[src/rtl/qpsk_tx_ctrl.sv]
// QPSK transmit controller: loads polyphase filter coefficients, then drives
// phase/strobe/PRBS symbol bits to the filter with a tap-length flush on stop.
module qpsk_tx_ctrl #(
  parameter int unsigned OS     = 4,
  parameter int unsigned NTAPS  = 24,
  parameter logic [8:0]  SEED_I = 9'h1AA,
  parameter logic [8:0]  SEED_Q = 9'h1FE
) (
  input  logic                  clk,
  input  logic                  reset,
  input  logic                  i_enable,
  input  logic                  i_coef_valid,
  input  logic [7:0]            i_coef_data,
  output logic                  o_coef_ready,
  output logic                  o_coef_we,
  output logic [4:0]            o_coef_addr,
  output logic [7:0]            o_coef_data,
  output logic [$clog2(OS)-1:0] o_phase,
  output logic                  o_sym_stb,
  output logic                  o_bit_i,
  output logic                  o_bit_q,
  output logic                  o_filt_clr,
  output logic                  o_tx_valid,
  output logic [1:0]            o_state
);

  localparam int unsigned PW = $clog2(OS);
  localparam int unsigned FW = $clog2(NTAPS / OS + 1);
  localparam int unsigned AW = 5;
  localparam logic [PW-1:0] PH_LAST   = PW'(OS - 1);
  localparam logic [FW-1:0] FL_INIT   = FW'(NTAPS / OS);
  localparam logic [FW-1:0] FL_ONE    = FW'(1);
  localparam logic [AW-1:0] ADDR_LAST = AW'(NTAPS - 1);

  typedef enum logic [1:0] {
    ST_IDLE  = 2'd0,
    ST_LOAD  = 2'd1,
    ST_RUN   = 2'd2,
    ST_FLUSH = 2'd3
  } state_t;

  state_t        r_state, w_state_nxt;
  logic [PW-1:0] r_phase, w_phase_nxt;
  logic [FW-1:0] r_flush, w_flush_nxt;
  logic [AW-1:0] r_addr, w_addr_nxt;
  logic [8:0]    r_prbs_i, w_prbs_i_nxt;
  logic [8:0]    r_prbs_q, w_prbs_q_nxt;
  logic          r_coef_we, w_coef_we_nxt;
  logic [AW-1:0] r_coef_addr, w_coef_addr_nxt;
  logic [7:0]    r_coef_data, w_coef_data_nxt;
  logic          r_filt_clr, w_filt_clr_nxt;
  logic          r_tx_valid, w_tx_valid_nxt;
  logic          w_active;
  logic          w_sym_stb;
  logic          w_coef_ready;

  function automatic logic [8:0] prbs_step(input logic [8:0] s);
    return {s[7:0], s[8] ^ s[4]};
  endfunction

  assign w_active     = (r_state == ST_RUN) || (r_state == ST_FLUSH);
  assign w_sym_stb    = w_active && (r_phase == PH_LAST);
  assign w_coef_ready = (r_state == ST_IDLE) || (r_state == ST_LOAD);

  // Next-state and registered-output decode
  always_comb begin
    w_state_nxt     = r_state;
    w_phase_nxt     = r_phase;
    w_flush_nxt     = r_flush;
    w_addr_nxt      = r_addr;
    w_prbs_i_nxt    = r_prbs_i;
    w_prbs_q_nxt    = r_prbs_q;
    w_coef_we_nxt   = 1'b0;
    w_coef_addr_nxt = r_coef_addr;
    w_coef_data_nxt = r_coef_data;

    case (r_state)
      ST_IDLE, ST_LOAD: begin
        w_phase_nxt = '0;
        if (i_coef_valid) begin
          w_coef_we_nxt   = 1'b1;
          w_coef_addr_nxt = r_addr;
          w_coef_data_nxt = i_coef_data;
          if (r_addr == ADDR_LAST) begin
            w_addr_nxt  = '0;
            w_state_nxt = ST_IDLE;
          end else begin
            w_addr_nxt  = r_addr + AW'(1);
            w_state_nxt = ST_LOAD;
          end
        end else if ((r_state == ST_IDLE) && i_enable) begin
          w_state_nxt  = ST_RUN;
          w_prbs_i_nxt = SEED_I;
          w_prbs_q_nxt = SEED_Q;
        end
      end
      default: begin
        w_phase_nxt = r_phase + PW'(1);
        if (w_sym_stb) begin
          w_prbs_i_nxt = prbs_step(r_prbs_i);
          w_prbs_q_nxt = prbs_step(r_prbs_q);
          if (r_state == ST_RUN) begin
            if (!i_enable) begin
              w_state_nxt = ST_FLUSH;
              w_flush_nxt = FL_INIT;
            end
          end else if (i_enable) begin
            w_state_nxt = ST_RUN;
            w_flush_nxt = '0;
          end else if (r_flush == FL_ONE) begin
            w_state_nxt = ST_IDLE;
            w_flush_nxt = '0;
          end else begin
            w_flush_nxt = r_flush - FW'(1);
          end
        end
      end
    endcase

    w_tx_valid_nxt = (w_state_nxt == ST_RUN) || (w_state_nxt == ST_FLUSH);
    w_filt_clr_nxt = !w_tx_valid_nxt;
  end

  always_ff @(posedge clk) begin
    if (reset) begin
      r_state     <= ST_IDLE;
      r_phase     <= '0;
      r_flush     <= '0;
      r_addr      <= '0;
      r_prbs_i    <= SEED_I;
      r_prbs_q    <= SEED_Q;
      r_coef_we   <= 1'b0;
      r_coef_addr <= '0;
      r_coef_data <= '0;
      r_filt_clr  <= 1'b1;
      r_tx_valid  <= 1'b0;
    end else begin
      r_state     <= w_state_nxt;
      r_phase     <= w_phase_nxt;
      r_flush     <= w_flush_nxt;
      r_addr      <= w_addr_nxt;
      r_prbs_i    <= w_prbs_i_nxt;
      r_prbs_q    <= w_prbs_q_nxt;
      r_coef_we   <= w_coef_we_nxt;
      r_coef_addr <= w_coef_addr_nxt;
      r_coef_data <= w_coef_data_nxt;
      r_filt_clr  <= w_filt_clr_nxt;
      r_tx_valid  <= w_tx_valid_nxt;
    end
  end

  assign o_coef_ready = w_coef_ready;
  assign o_coef_we    = r_coef_we;
  assign o_coef_addr  = r_coef_addr;
  assign o_coef_data  = r_coef_data;
  assign o_phase      = r_phase;
  assign o_sym_stb    = w_sym_stb;
  assign o_bit_i      = r_prbs_i[8];
  assign o_bit_q      = r_prbs_q[8];
  assign o_filt_clr   = r_filt_clr;
  assign o_tx_valid   = r_tx_valid;
  assign o_state      = r_state;

endmodule

[config.mk]
export PLATFORM = asap7
export DESIGN_NAME = qpsk_tx_ctrl
export DESIGN_NICKNAME = d
export VERILOG_FILES = /design/src/rtl/qpsk_tx_ctrl.sv
export SDC_FILE = /design/constraint.sdc
export NUM_CORES = 1
export LEC_CHECK = 0
export ABC_CLOCK_PERIOD_IN_PS = 235
export BUFFER_PORTS_ARGS = -buffer_cell BUFx2_ASAP7_75t_R
export CORE_ASPECT_RATIO = 0.8
export CORE_MARGIN = 1
export CORE_UTILIZATION = 47
export CORNER = BC
export DETAILED_ROUTE_END_ITERATION = 12
export GPL_TIMING_DRIVEN = 0
export PLACE_DENSITY = 0.7
export SLEW_MARGIN = 40
export SYNTH_ARGS = -nofsm -noshare
export SYNTH_HDL_FRONTEND = slang
export SYNTH_SLANG_ARGS = --single-unit
[constraint.sdc]
# times in ps, capacitances in fF
create_clock -name clk -period 235 [get_ports clk]
set_input_delay 0 -clock clk [delete_from_list [all_inputs] [get_ports clk]]
set_output_delay 0 -clock clk [all_outputs]
set_load 3 [all_outputs]
==> flow_summary_export.csv, run 1 <==
group,metric,value,unit
synthesis,synth.yosys.seq_area_share,45.9,%
run_status,status,"complete, no violations",
synthesis,synth.ff_latch_count,45,
layout,fin_nets,307,
sta,fin_crit_sh,85.9,%
synthesis,yosysWarnings,1,
synthesis,synth_area_per_cell,0.127,um2
floorplan,die_area,96.3,um2
synthesis,yosys.area_share.simple,27.3,%
synthesis,syn-num-nets,237,
floorplan,start_util,48.7,%
sta,final_max_slew_viol_count,0,
clocking,clk_pin_slew,31,ps
clocking,cts_buffers,5,
clocking,cts_root_buf,"BUFx2",
synthesis,syn_area,28.6,um2
synthesis,yosys.area.top_type_share,45.9,%
run,drv_cap,0,
synthesis,synth.largest_area_cell,"DFFHQNx1",
place,postPlaceCellArea,32.5,um2
sta,whs,1.55,ps
synthesis,synth_comb_area_leader,"simple AND/OR/NAND/NOR gates",
layout,num_antenna_cells,0,
setup_path,cp-start-kind,"flip-flop",
layout,nFillCells,309,
clocking,cts_tree,"built",
setup_path,endpoint_kind,"output pin",
pwr,clkPwrFrac,30.3,%
pwr,powerDensity,15800,nW/um2
synthesis,synthAdderAreaFrac,0,%
sta,finalSetupTns,0,ps
setup_path,worstPathArrival,202,ps
place,post-dp-hpwl,340,um
pwr,power.internal,0.000417,W
sta,fin_crit,202,ps
synthesis,synthCells,225,
place,placed_cells,309,
layout,drive_gt1_share,38.9,%
pwr,switchingPower,0.000145,W
sta,fin_ws,33.1,ps
clocking,clockBufferDepth,2,
sta,tightest_slew,44.0,ps
sta,fmax,4950,MHz
drt,dr.first_iter.drc_count,53,
drt,drt-wirelength-per-cell,1.40,um
min_path,hold_path.class,"in2reg",
sta,relSlewSlack,86.3,%
drt,ant_nets,0,
global_route,grt_pass1_wl,798,um
drt,vias_per_cell,5.83,
clocking,clock_latency,41,ps
global_route,grt_max_degree,14,
pwr,p_leak,22.1,nW
drt,drc,0,
pwr,pwr-share-comb,15.3,%
global_route,grtUsageTotal,6.53,%
global_route,gr-total-overflow,0,
synthesis,yosysUniqueCellTypes,26,
synthesis,synth_compound_area_share,14.8,%
floorplan,num_rows,25,
layout,syn2layout_area_growth,24.1,%
drt,via_count,2017,
pwr,ir_drop,3.84,mV
synthesis,synth.area.top_cells,"DFFHQNx1 46%, NAND2x1 11%, AND3x1 6.1%, OA211x2 5.3%, AO21x1 5.2%",
place,gp_congestion,0.507,
sta,rsz0062_at_grt,"no",
floorplan,die_h,8.98,um
clocking,cts_setup_buffers,0,
drt,drt-total-wl,486,um
floorplan,die_x,10.7,um
floorplan,core_area,58.7,um2
global_route,grt_pass1_vias,1915,
floorplan,num_io_pins,36,
setup_path,worstPathMaxFanout,10,
clocking,clock-sinks,45,
place,pre_cts_ws,45.3,ps
place,port_buffers,34,
layout,area.sequential,13.1,um2
layout,multiInputGateArea,12.7,um2
sta,setup_viol,0,
layout,stdcell_count,346,
sta,clock_skew,4.65,ps
drt,dr.pass1.iters,3,
clocking,htree_levels,2,
synthesis,synth_xor_area_share,2.24,%
pwr,power_frac_seq,54.4,%
layout,final_cell_area,35.5,um2
sta,hold_violations,0,
setup_path,worstSetupPathType,"reg2out",
pwr,netSwitchingFraction,25.8,%
setup_path,critical_path_required,235,ps
==> repair_timing <==
action / 4_1_cts / 5_1_grt
endpoints found under the hold margin: 20 / 5
hold buffers: 24 / 5
resized for setup: 0 / 0
==> sequential cells by signal, indices dropped and copies added (netlist names) <==
signal	cells
r_prbs_i	9
r_prbs_q	9
o_coef_data	8
o_coef_addr	5
r_addr	5
r_flush	3
o_phase	2
o_coef_we	1
o_filt_clr	1
o_state	1
o_tx_valid	1
==> worst paths after layout <==
check                                    start              to  slack, ps  cells after the start
worst min-delay path            i_coef_data[6]  o_coef_data[6]          2                      4
worst max register to register      o_tx_valid     r_prbs_q[8]         40                      7
worst min register to register     r_prbs_i[1]     r_prbs_i[2]         42                      2
worst max-delay path                o_tx_valid       o_sym_stb         33                      6
==> layer usage <==
metal,track usage (%),wire length [um],up-vias
M4,2.37,30,33
M6,0,0,0
M2,15.1,213,1038
M1,-,-,866
M5,2.50,24,0
M3,12.0,217,80
M7,0,0,-
==> power by group through the flow <==
| stage | combinational, W | sequential [W] | clock (W) |
|---|---|---|---|
| after floorplan | 0.0000550 | 0.000317 | 0 |
| after global placement | 0.0000755 | 0.000317 | 0 |
| after detailed placement | 0.0000757 | 0.000317 | 0 |
| after CTS | 0.0000844 | 0.000306 | 0.000173 |
| after global routing | 0.0000899 | 0.000307 | 0.000180 |
| final | 0.0000860 | 0.000306 | 0.000170 |
==> area by class of cell <==
type	count	share of cell area (%)
clock buffers	8	2.34
well taps	50	4.11
flip-flops and latches	45	37.0
multi-input cells	131	35.7
plain buffers	14	3.53
repair buffers	63	12.9
inverters	35	4.35
==> per-stage QoR <==
stage / power, W / util, %
after floorplan: 0.000372 / -
after global placement: 0.000393 / 55.5
after detailed placement: 0.000393 / 55.5
after CTS: 0.000563 / 59.9
after global routing: 0.000577 / 60.5
final: 0.000562 / 60.5
==> layout by cell type, fill, tap and decap left out, drive strengths merged, types with 3 or more instances in the layout <==
master	n
NAND2	35
AND2	6
NOR2	8
INV	35
AO21	17
BUF	85
XOR2	3
AOI21	4
OA21	3
OA211	13
OR3	8
OR4	3
DFFHQN	45
AND3	20
==> kinds of logic (layout without fill, tap and decap cells) <==
group                  Yosys count  after routing
XOR/XNOR                         4              4
flip-flops                      45             45
AND/OR/NAND/NOR                 87             87
buffers and inverters           49            120
AO/OA/AOI/OAI                   40             40
==> worst max-delay path, cell delays in order, from the launching register on <==
cell and delay [ps]:
DFFHQNx1 44, BUFx6f 19, OR3x1 23, BUFx6f 17
INVx2 14, BUFx3 23, BUFx2 20
==> synthesized netlist by cell type (all sizes together) <==
cell	instances
DFFHQN	45
AND2	6
NAND2	35
OR3	8
AND3	20
XOR2	3
NOR2	8
AND5	1
OA31	1
AOI21	4
OR4	3
OA21	3
AO21	17
AO32	1
NOR3	1
INV	35
AND4	2
OA211	13
OR2	2
OR5	1
OAI21	1
BUF	14
XNOR2	1
Note: power is estimated with default switching activity, not from simulation.
==> run 2: changes to the inputs <==
--- a/config.mk
+++ b/config.mk
@@ -13,8 +13,9 @@
 export CORNER = BC
 export DETAILED_ROUTE_END_ITERATION = 12
 export GPL_TIMING_DRIVEN = 0
-export PLACE_DENSITY = 0.7
+export PLACE_DENSITY = 0.8
 export SLEW_MARGIN = 40
 export SYNTH_ARGS = -nofsm -noshare
 export SYNTH_HDL_FRONTEND = slang
 export SYNTH_SLANG_ARGS = --single-unit
+export TNS_END_PERCENT = 30
==> flow_summary_export.csv, run 2 (same netlist as run 1, synthesis figures left out) <==
group,metric,value,unit
run_status,status,"complete, no violations",
clocking,cts_buffers,5,
setup_path,worstPathMaxFanout,10,
clocking,clockBufferDepth,2,
sta,final_max_slew_viol_count,0,
pwr,clkPwrFrac,25.4,%
global_route,grt_pass1_vias,1914,
floorplan,num_io_pins,36,
pwr,switchingPower,0.000141,W
drt,dr.first_iter.drc_count,37,
sta,fin_crit,203,ps
clocking,cts_root_buf,"BUFx2",
clocking,clk_pin_slew,30,ps
setup_path,worstSetupPathType,"reg2out",
floorplan,die_h,8.98,um
drt,drt-total-wl,475,um
sta,relSlewSlack,86.8,%
global_route,grt_pass1_wl,804,um
floorplan,num_rows,25,
global_route,grtUsageTotal,6.55,%
clocking,cts_tree,"built",
layout,area.sequential,13.1,um2
drt,dr.pass1.iters,4,
layout,fin_nets,302,
sta,whs,0.948,ps
drt,vias_per_cell,5.97,
sta,hold_violations,0,
sta,finalSetupTns,0,ps
sta,tightest_slew,42.1,ps
sta,clock_skew,4.57,ps
clocking,post_cts_resized,0,
floorplan,die_x,10.7,um
pwr,netSwitchingFraction,26.9,%
drt,drt-wirelength-per-cell,1.40,um
sta,fmax,4940,MHz
drt,drc,0,
pwr,power.internal,0.000383,W
setup_path,endpoint_kind,"output pin",
setup_path,critical_path_required,235,ps
sta,fin_crit_sh,86.2,%
clocking,clock_latency,41,ps
pwr,power_frac_seq,58.5,%
drt,via_count,2031,
pwr,pwr-share-comb,16.1,%
place,post-dp-hpwl,337,um
floorplan,die_area,96.3,um2
place,port_buffers,34,
layout,nFillCells,290,
place,gp_congestion,0.517,
run,drv_cap,0,
drt,ant_nets,0,
pwr,powerDensity,15000,nW/um2
min_path,hold_path.class,"in2reg",
clocking,htree_levels,2,
pwr,p_leak,21.6,nW
clocking,clock-sinks,45,
sta,fin_ws,32.5,ps
floorplan,start_util,48.7,%
layout,num_antenna_cells,0,
place,pre_cts_ws,46.1,ps
layout,mostFrequentLayoutCell,"BUFx2",
sta,rsz0062_at_grt,"no",
layout,final_cell_mix,"74 x BUFx2, 45 x DFFHQNx1, 35 x NAND2x1, 34 x INVx1, 20 x AND3x1",
global_route,grt_max_degree,13,
setup_path,worstPathArrival,203,ps
pwr,ir_drop,3.64,mV
floorplan,core_area,58.7,um2
layout,drive_gt1_share,37.6,%
global_route,gr-total-overflow,0,
layout,syn2layout_area_growth,21.8,%
layout,multiInputGateArea,12.7,um2
sta,setup_viol,0,
setup_path,cp-start-kind,"flip-flop",
-- run 2: layout make-up --
type	count	share of cell area, %
Tap cell	50	4.18
Multi-Input combinational cell	131	36.4
Inverter	35	4.44
Timing Repair Buffer	58	12.1
Clock buffer	7	1.59
Buffer	14	3.60
Sequential cell	45	37.7
-- run 2: worst paths after layout --
path | from | to | slack, ps | depth (start not counted)
worst max-delay path | o_tx_valid | o_sym_stb | 32 | 6
worst max register to register | o_tx_valid | r_prbs_q[8] | 39 | 7
worst min-delay path | i_coef_valid | o_tx_valid | 0.9 | 4
worst min register to register | r_prbs_i[1] | r_prbs_i[2] | 43 | 2
-- run 2: critical path, cell delays in order (launching register included) --
cell and delay, ps:
DFFHQNx1 44, BUFx6f 19, OR3x1 23, BUFx6f 17
INVx2 13, BUFx3 23, BUFx2 20
-- run 2: per-stage QoR --
stage	util (%)	area (um2)	power [W]	cells
after global placement	55.5	32.5	0.000393	309
after floorplan	-	28.6	0.000372	225
after CTS	59.1	34.7	0.000525	338
after global routing	59.4	34.8	0.000536	340
after detailed placement	55.5	32.5	0.000393	309
final	59.4	34.8	0.000524	340
-- run 2: timing repair --
action,4_1_cts,5_1_grt
endpoints found under the hold margin,19,2
hold buffers,22,2
setup buffers,0,0
-- run 2: per-layer routing --
metal / wire length, um / up-vias / track usage, %
M1: - / 855 / -
M2: 197 / 1049 / 15.1
M3: 225 / 92 / 12.1
M4: 32 / 35 / 2.20
M5: 19 / 0 / 2.68
M6: 0 / 0 / 0
M7: 0 / - / 0
-- run 2: power groups by stage --
stage               Sequential, W  Clock, W  Combinational [W]
global route             0.000307  0.000141          0.0000883
CTS                      0.000306  0.000135          0.0000838
floorplan                0.000317         0          0.0000550
detailed placement       0.000317         0          0.0000757
global placement         0.000317         0          0.0000753
finish                   0.000306  0.000133          0.0000843
==> run 3: changes to the inputs <==
--- a/config.mk
+++ b/config.mk
@@ -9,11 +9,11 @@
 export BUFFER_PORTS_ARGS = -buffer_cell BUFx2_ASAP7_75t_R
 export CORE_ASPECT_RATIO = 0.8
 export CORE_MARGIN = 1
-export CORE_UTILIZATION = 47
+export CORE_UTILIZATION = 50
 export CORNER = BC
 export DETAILED_ROUTE_END_ITERATION = 12
 export GPL_TIMING_DRIVEN = 0
-export PLACE_DENSITY = 0.8
+export PLACE_DENSITY = 0.83
 export SLEW_MARGIN = 40
 export SYNTH_ARGS = -nofsm -noshare
 export SYNTH_HDL_FRONTEND = slang
==> flow_summary_export.csv, run 3 (same netlist as run 1, synthesis figures left out) <==
group,metric,value,unit
run_status,status,"complete, no violations",
clocking,clk_pin_slew,30,ps
clocking,clock_latency,42,ps
global_route,use_m2,15.4,%
setup_path,cp_cell_sequence,"BUFx6f -> OR3x1 -> BUFx6f -> INVx2 -> BUFx3 -> BUFx2",
global_route,grtUsagem3,13.5,%
global_route,use_m4,2.38,%
clocking,cts_root_buf,"BUFx2",
pwr,design_power_total,0.000565,W
sta,tightest_slew,42.9,ps
layout,final_cell_mix,"80 x BUFx2, 45 x DFFHQNx1, 35 x NAND2x1, 34 x INVx1, 20 x AND3x1",
setup_path,reg2regPathDepth,7,
global_route,grtUsageTotal,7.19,%
global_route,grt_pass1_vias,1933,
pwr,switchingPower,0.000152,W
pwr,power_frac_seq,54.2,%
min_path,min_delay_path_depth,4,
clocking,clock-sinks,45,
global_route,top_usage_layer,"M2",
floorplan,start_util,52.4,%
place,post-dp-hpwl,338,um
layout,mostFrequentLayoutCell,"BUFx2",
setup_path,worstPathMaxFanout,10,
sta,fmax,4920,MHz
sta,clock_skew,3.96,ps
drt,vias_per_cell,5.97,
setup_path,r2r_start,"o_tx_valid",
drt,drt-total-wl,512,um
drt,drt-wirelength-per-cell,1.48,um
pwr,clkPwrFrac,30.1,%
min_path,hold_path.class,"in2reg",
pwr,ir_drop,3.67,mV
floorplan,num_io_pins,36,
setup_path,crit_family,"buffers and inverters",
sta,hold_violations,0,
sta,finalSetupTns,0,ps
min_path,hold_end,"o_tx_valid",
min_path,min_from,"i_coef_valid",
setup_path,crit_buf_inv,5,
sta,fin_crit,203,ps
clocking,cts_setup_buffers,0,
floorplan,die_area,91.6,um2
setup_path,reg2reg_to,"r_prbs_q[8]",
pwr,powerDensity,15900,nW/um2
layout,syn2layout_area_growth,24.3,%
layout,nFillCells,257,
sta,setup_viol,0,
setup_path,cp_slowest_cell,"DFFHQNx1",
pwr,pwr-share-comb,15.7,%
setup_path,cpMostUsedCell,"BUFx6f",
pwr,netSwitchingFraction,26.9,%
setup_path,reg2reg_setup_slack,40,ps
drt,via_count,2067,
floorplan,core_area,54.6,um2
sta,relSlewSlack,86.6,%
clocking,htree_levels,2,
place,postPlaceCellArea,32.5,um2
floorplan,die_x,10.5,um
global_route,gr-total-overflow,0,
place,port_buffers,34,
global_route,grt_pass1_wl,844,um
setup_path,cp-start-kind,"flip-flop",
place,pre_cts_ws,45.9,ps
drt,drc,0,
clocking,cts_tree,"built",
drt,dr.first_iter.drc_count,90,
setup_path,worstPathArrival,203,ps
setup_path,slowest_delay,44,ps
place,gp_congestion,0.514,
sta,fin_crit_sh,86.5,%
global_route,grt_max_degree,15,
clocking,clockBufferDepth,2,
drt,ant_nets,0,
floorplan,num_rows,24,
layout,num_antenna_cells,0,
floorplan,die_h,8.77,um
pwr,power.internal,0.000413,W
pwr,p_leak,22.2,nW
sta,rsz0062_at_grt,"no",
layout,fin_nets,309,
sta,fin_ws,31.7,ps
setup_path,endpoint_kind,"output pin",
layout,drive_gt1_share,39.3,%
sta,final_max_slew_viol_count,0,
drt,dr.pass1.iters,4,
run,drv_cap,0,
layout,final_cell_area,35.6,um2
setup_path,worstSetupPathType,"reg2out",
clocking,cts_buffers,5,
setup_path,critical_path_required,235,ps
## run 3: worst reg2reg max path: stages, from the launching register on
cell and delay, ps:
DFFHQNx1 44, BUFx6f 19, OR3x1 24, BUFx6f 17, OA31x2 33, BUFx6f 22, AO21x1 18, NAND2x1 8
## run 3: worst max path at each step
stage / end / slack, ps / start / cells past startpoint
finish: o_sym_stb / 32 / o_tx_valid / 6
global route: o_sym_stb / 24 / o_tx_valid / 6
CTS: o_sym_stb / 32 / o_tx_valid / 6
detailed placement: r_prbs_i[7] / 46 / o_tx_valid / 7
global placement: r_prbs_q[8] / 47 / o_tx_valid / 7
floorplan: r_prbs_i[8] / 45 / o_tx_valid / 7
## run 3: power by group through the flow
stage	sequential [W]	combinational, W	clock (W)
finish	0.000306	0.0000887	0.000170
global route	0.000307	0.0000925	0.000180
CTS	0.000306	0.0000884	0.000172
detailed placement	0.000317	0.0000758	0
global placement	0.000317	0.0000752	0
floorplan	0.000317	0.0000550	0
## run 3: metrics by stage
step	util, %	std cells	hold WS (ps)
after floorplan	-	225	9.52
after global placement	59.5	307	19.0
after detailed placement	59.5	307	19.7
after CTS	65.1	346	0.561
after global routing	65.1	346	0.941
final	65.1	346	2.42
## run 3: cell type report
cell class                 instances  area [um2]  area share, %
buffer                            14        1.25           3.53
clock buffer                       7       0.714           2.01
clock inverter                     1       0.102          0.287
inverter                          35        1.55           4.35
multi-input combinational        131        12.7           35.7
sequential                        45        13.1           36.9
tap                               48        1.40           3.94
timing repair buffer              65        4.74           13.3
## run 3: per-layer routing
| layer | up-vias | routed length (um) |
|---|---|---|
| M1 | 870 | - |
| M2 | 1066 | 197 |
| M3 | 98 | 246 |
| M4 | 33 | 37 |
| M5 | 0 | 31 |
| M6 | 0 | 0 |
| M7 | - | 0 |
## run 3: timing repair
action	4_1_cts	5_1_grt
endpoints found under the hold margin	20	0
resized for setup	0	0
hold buffers	31	0
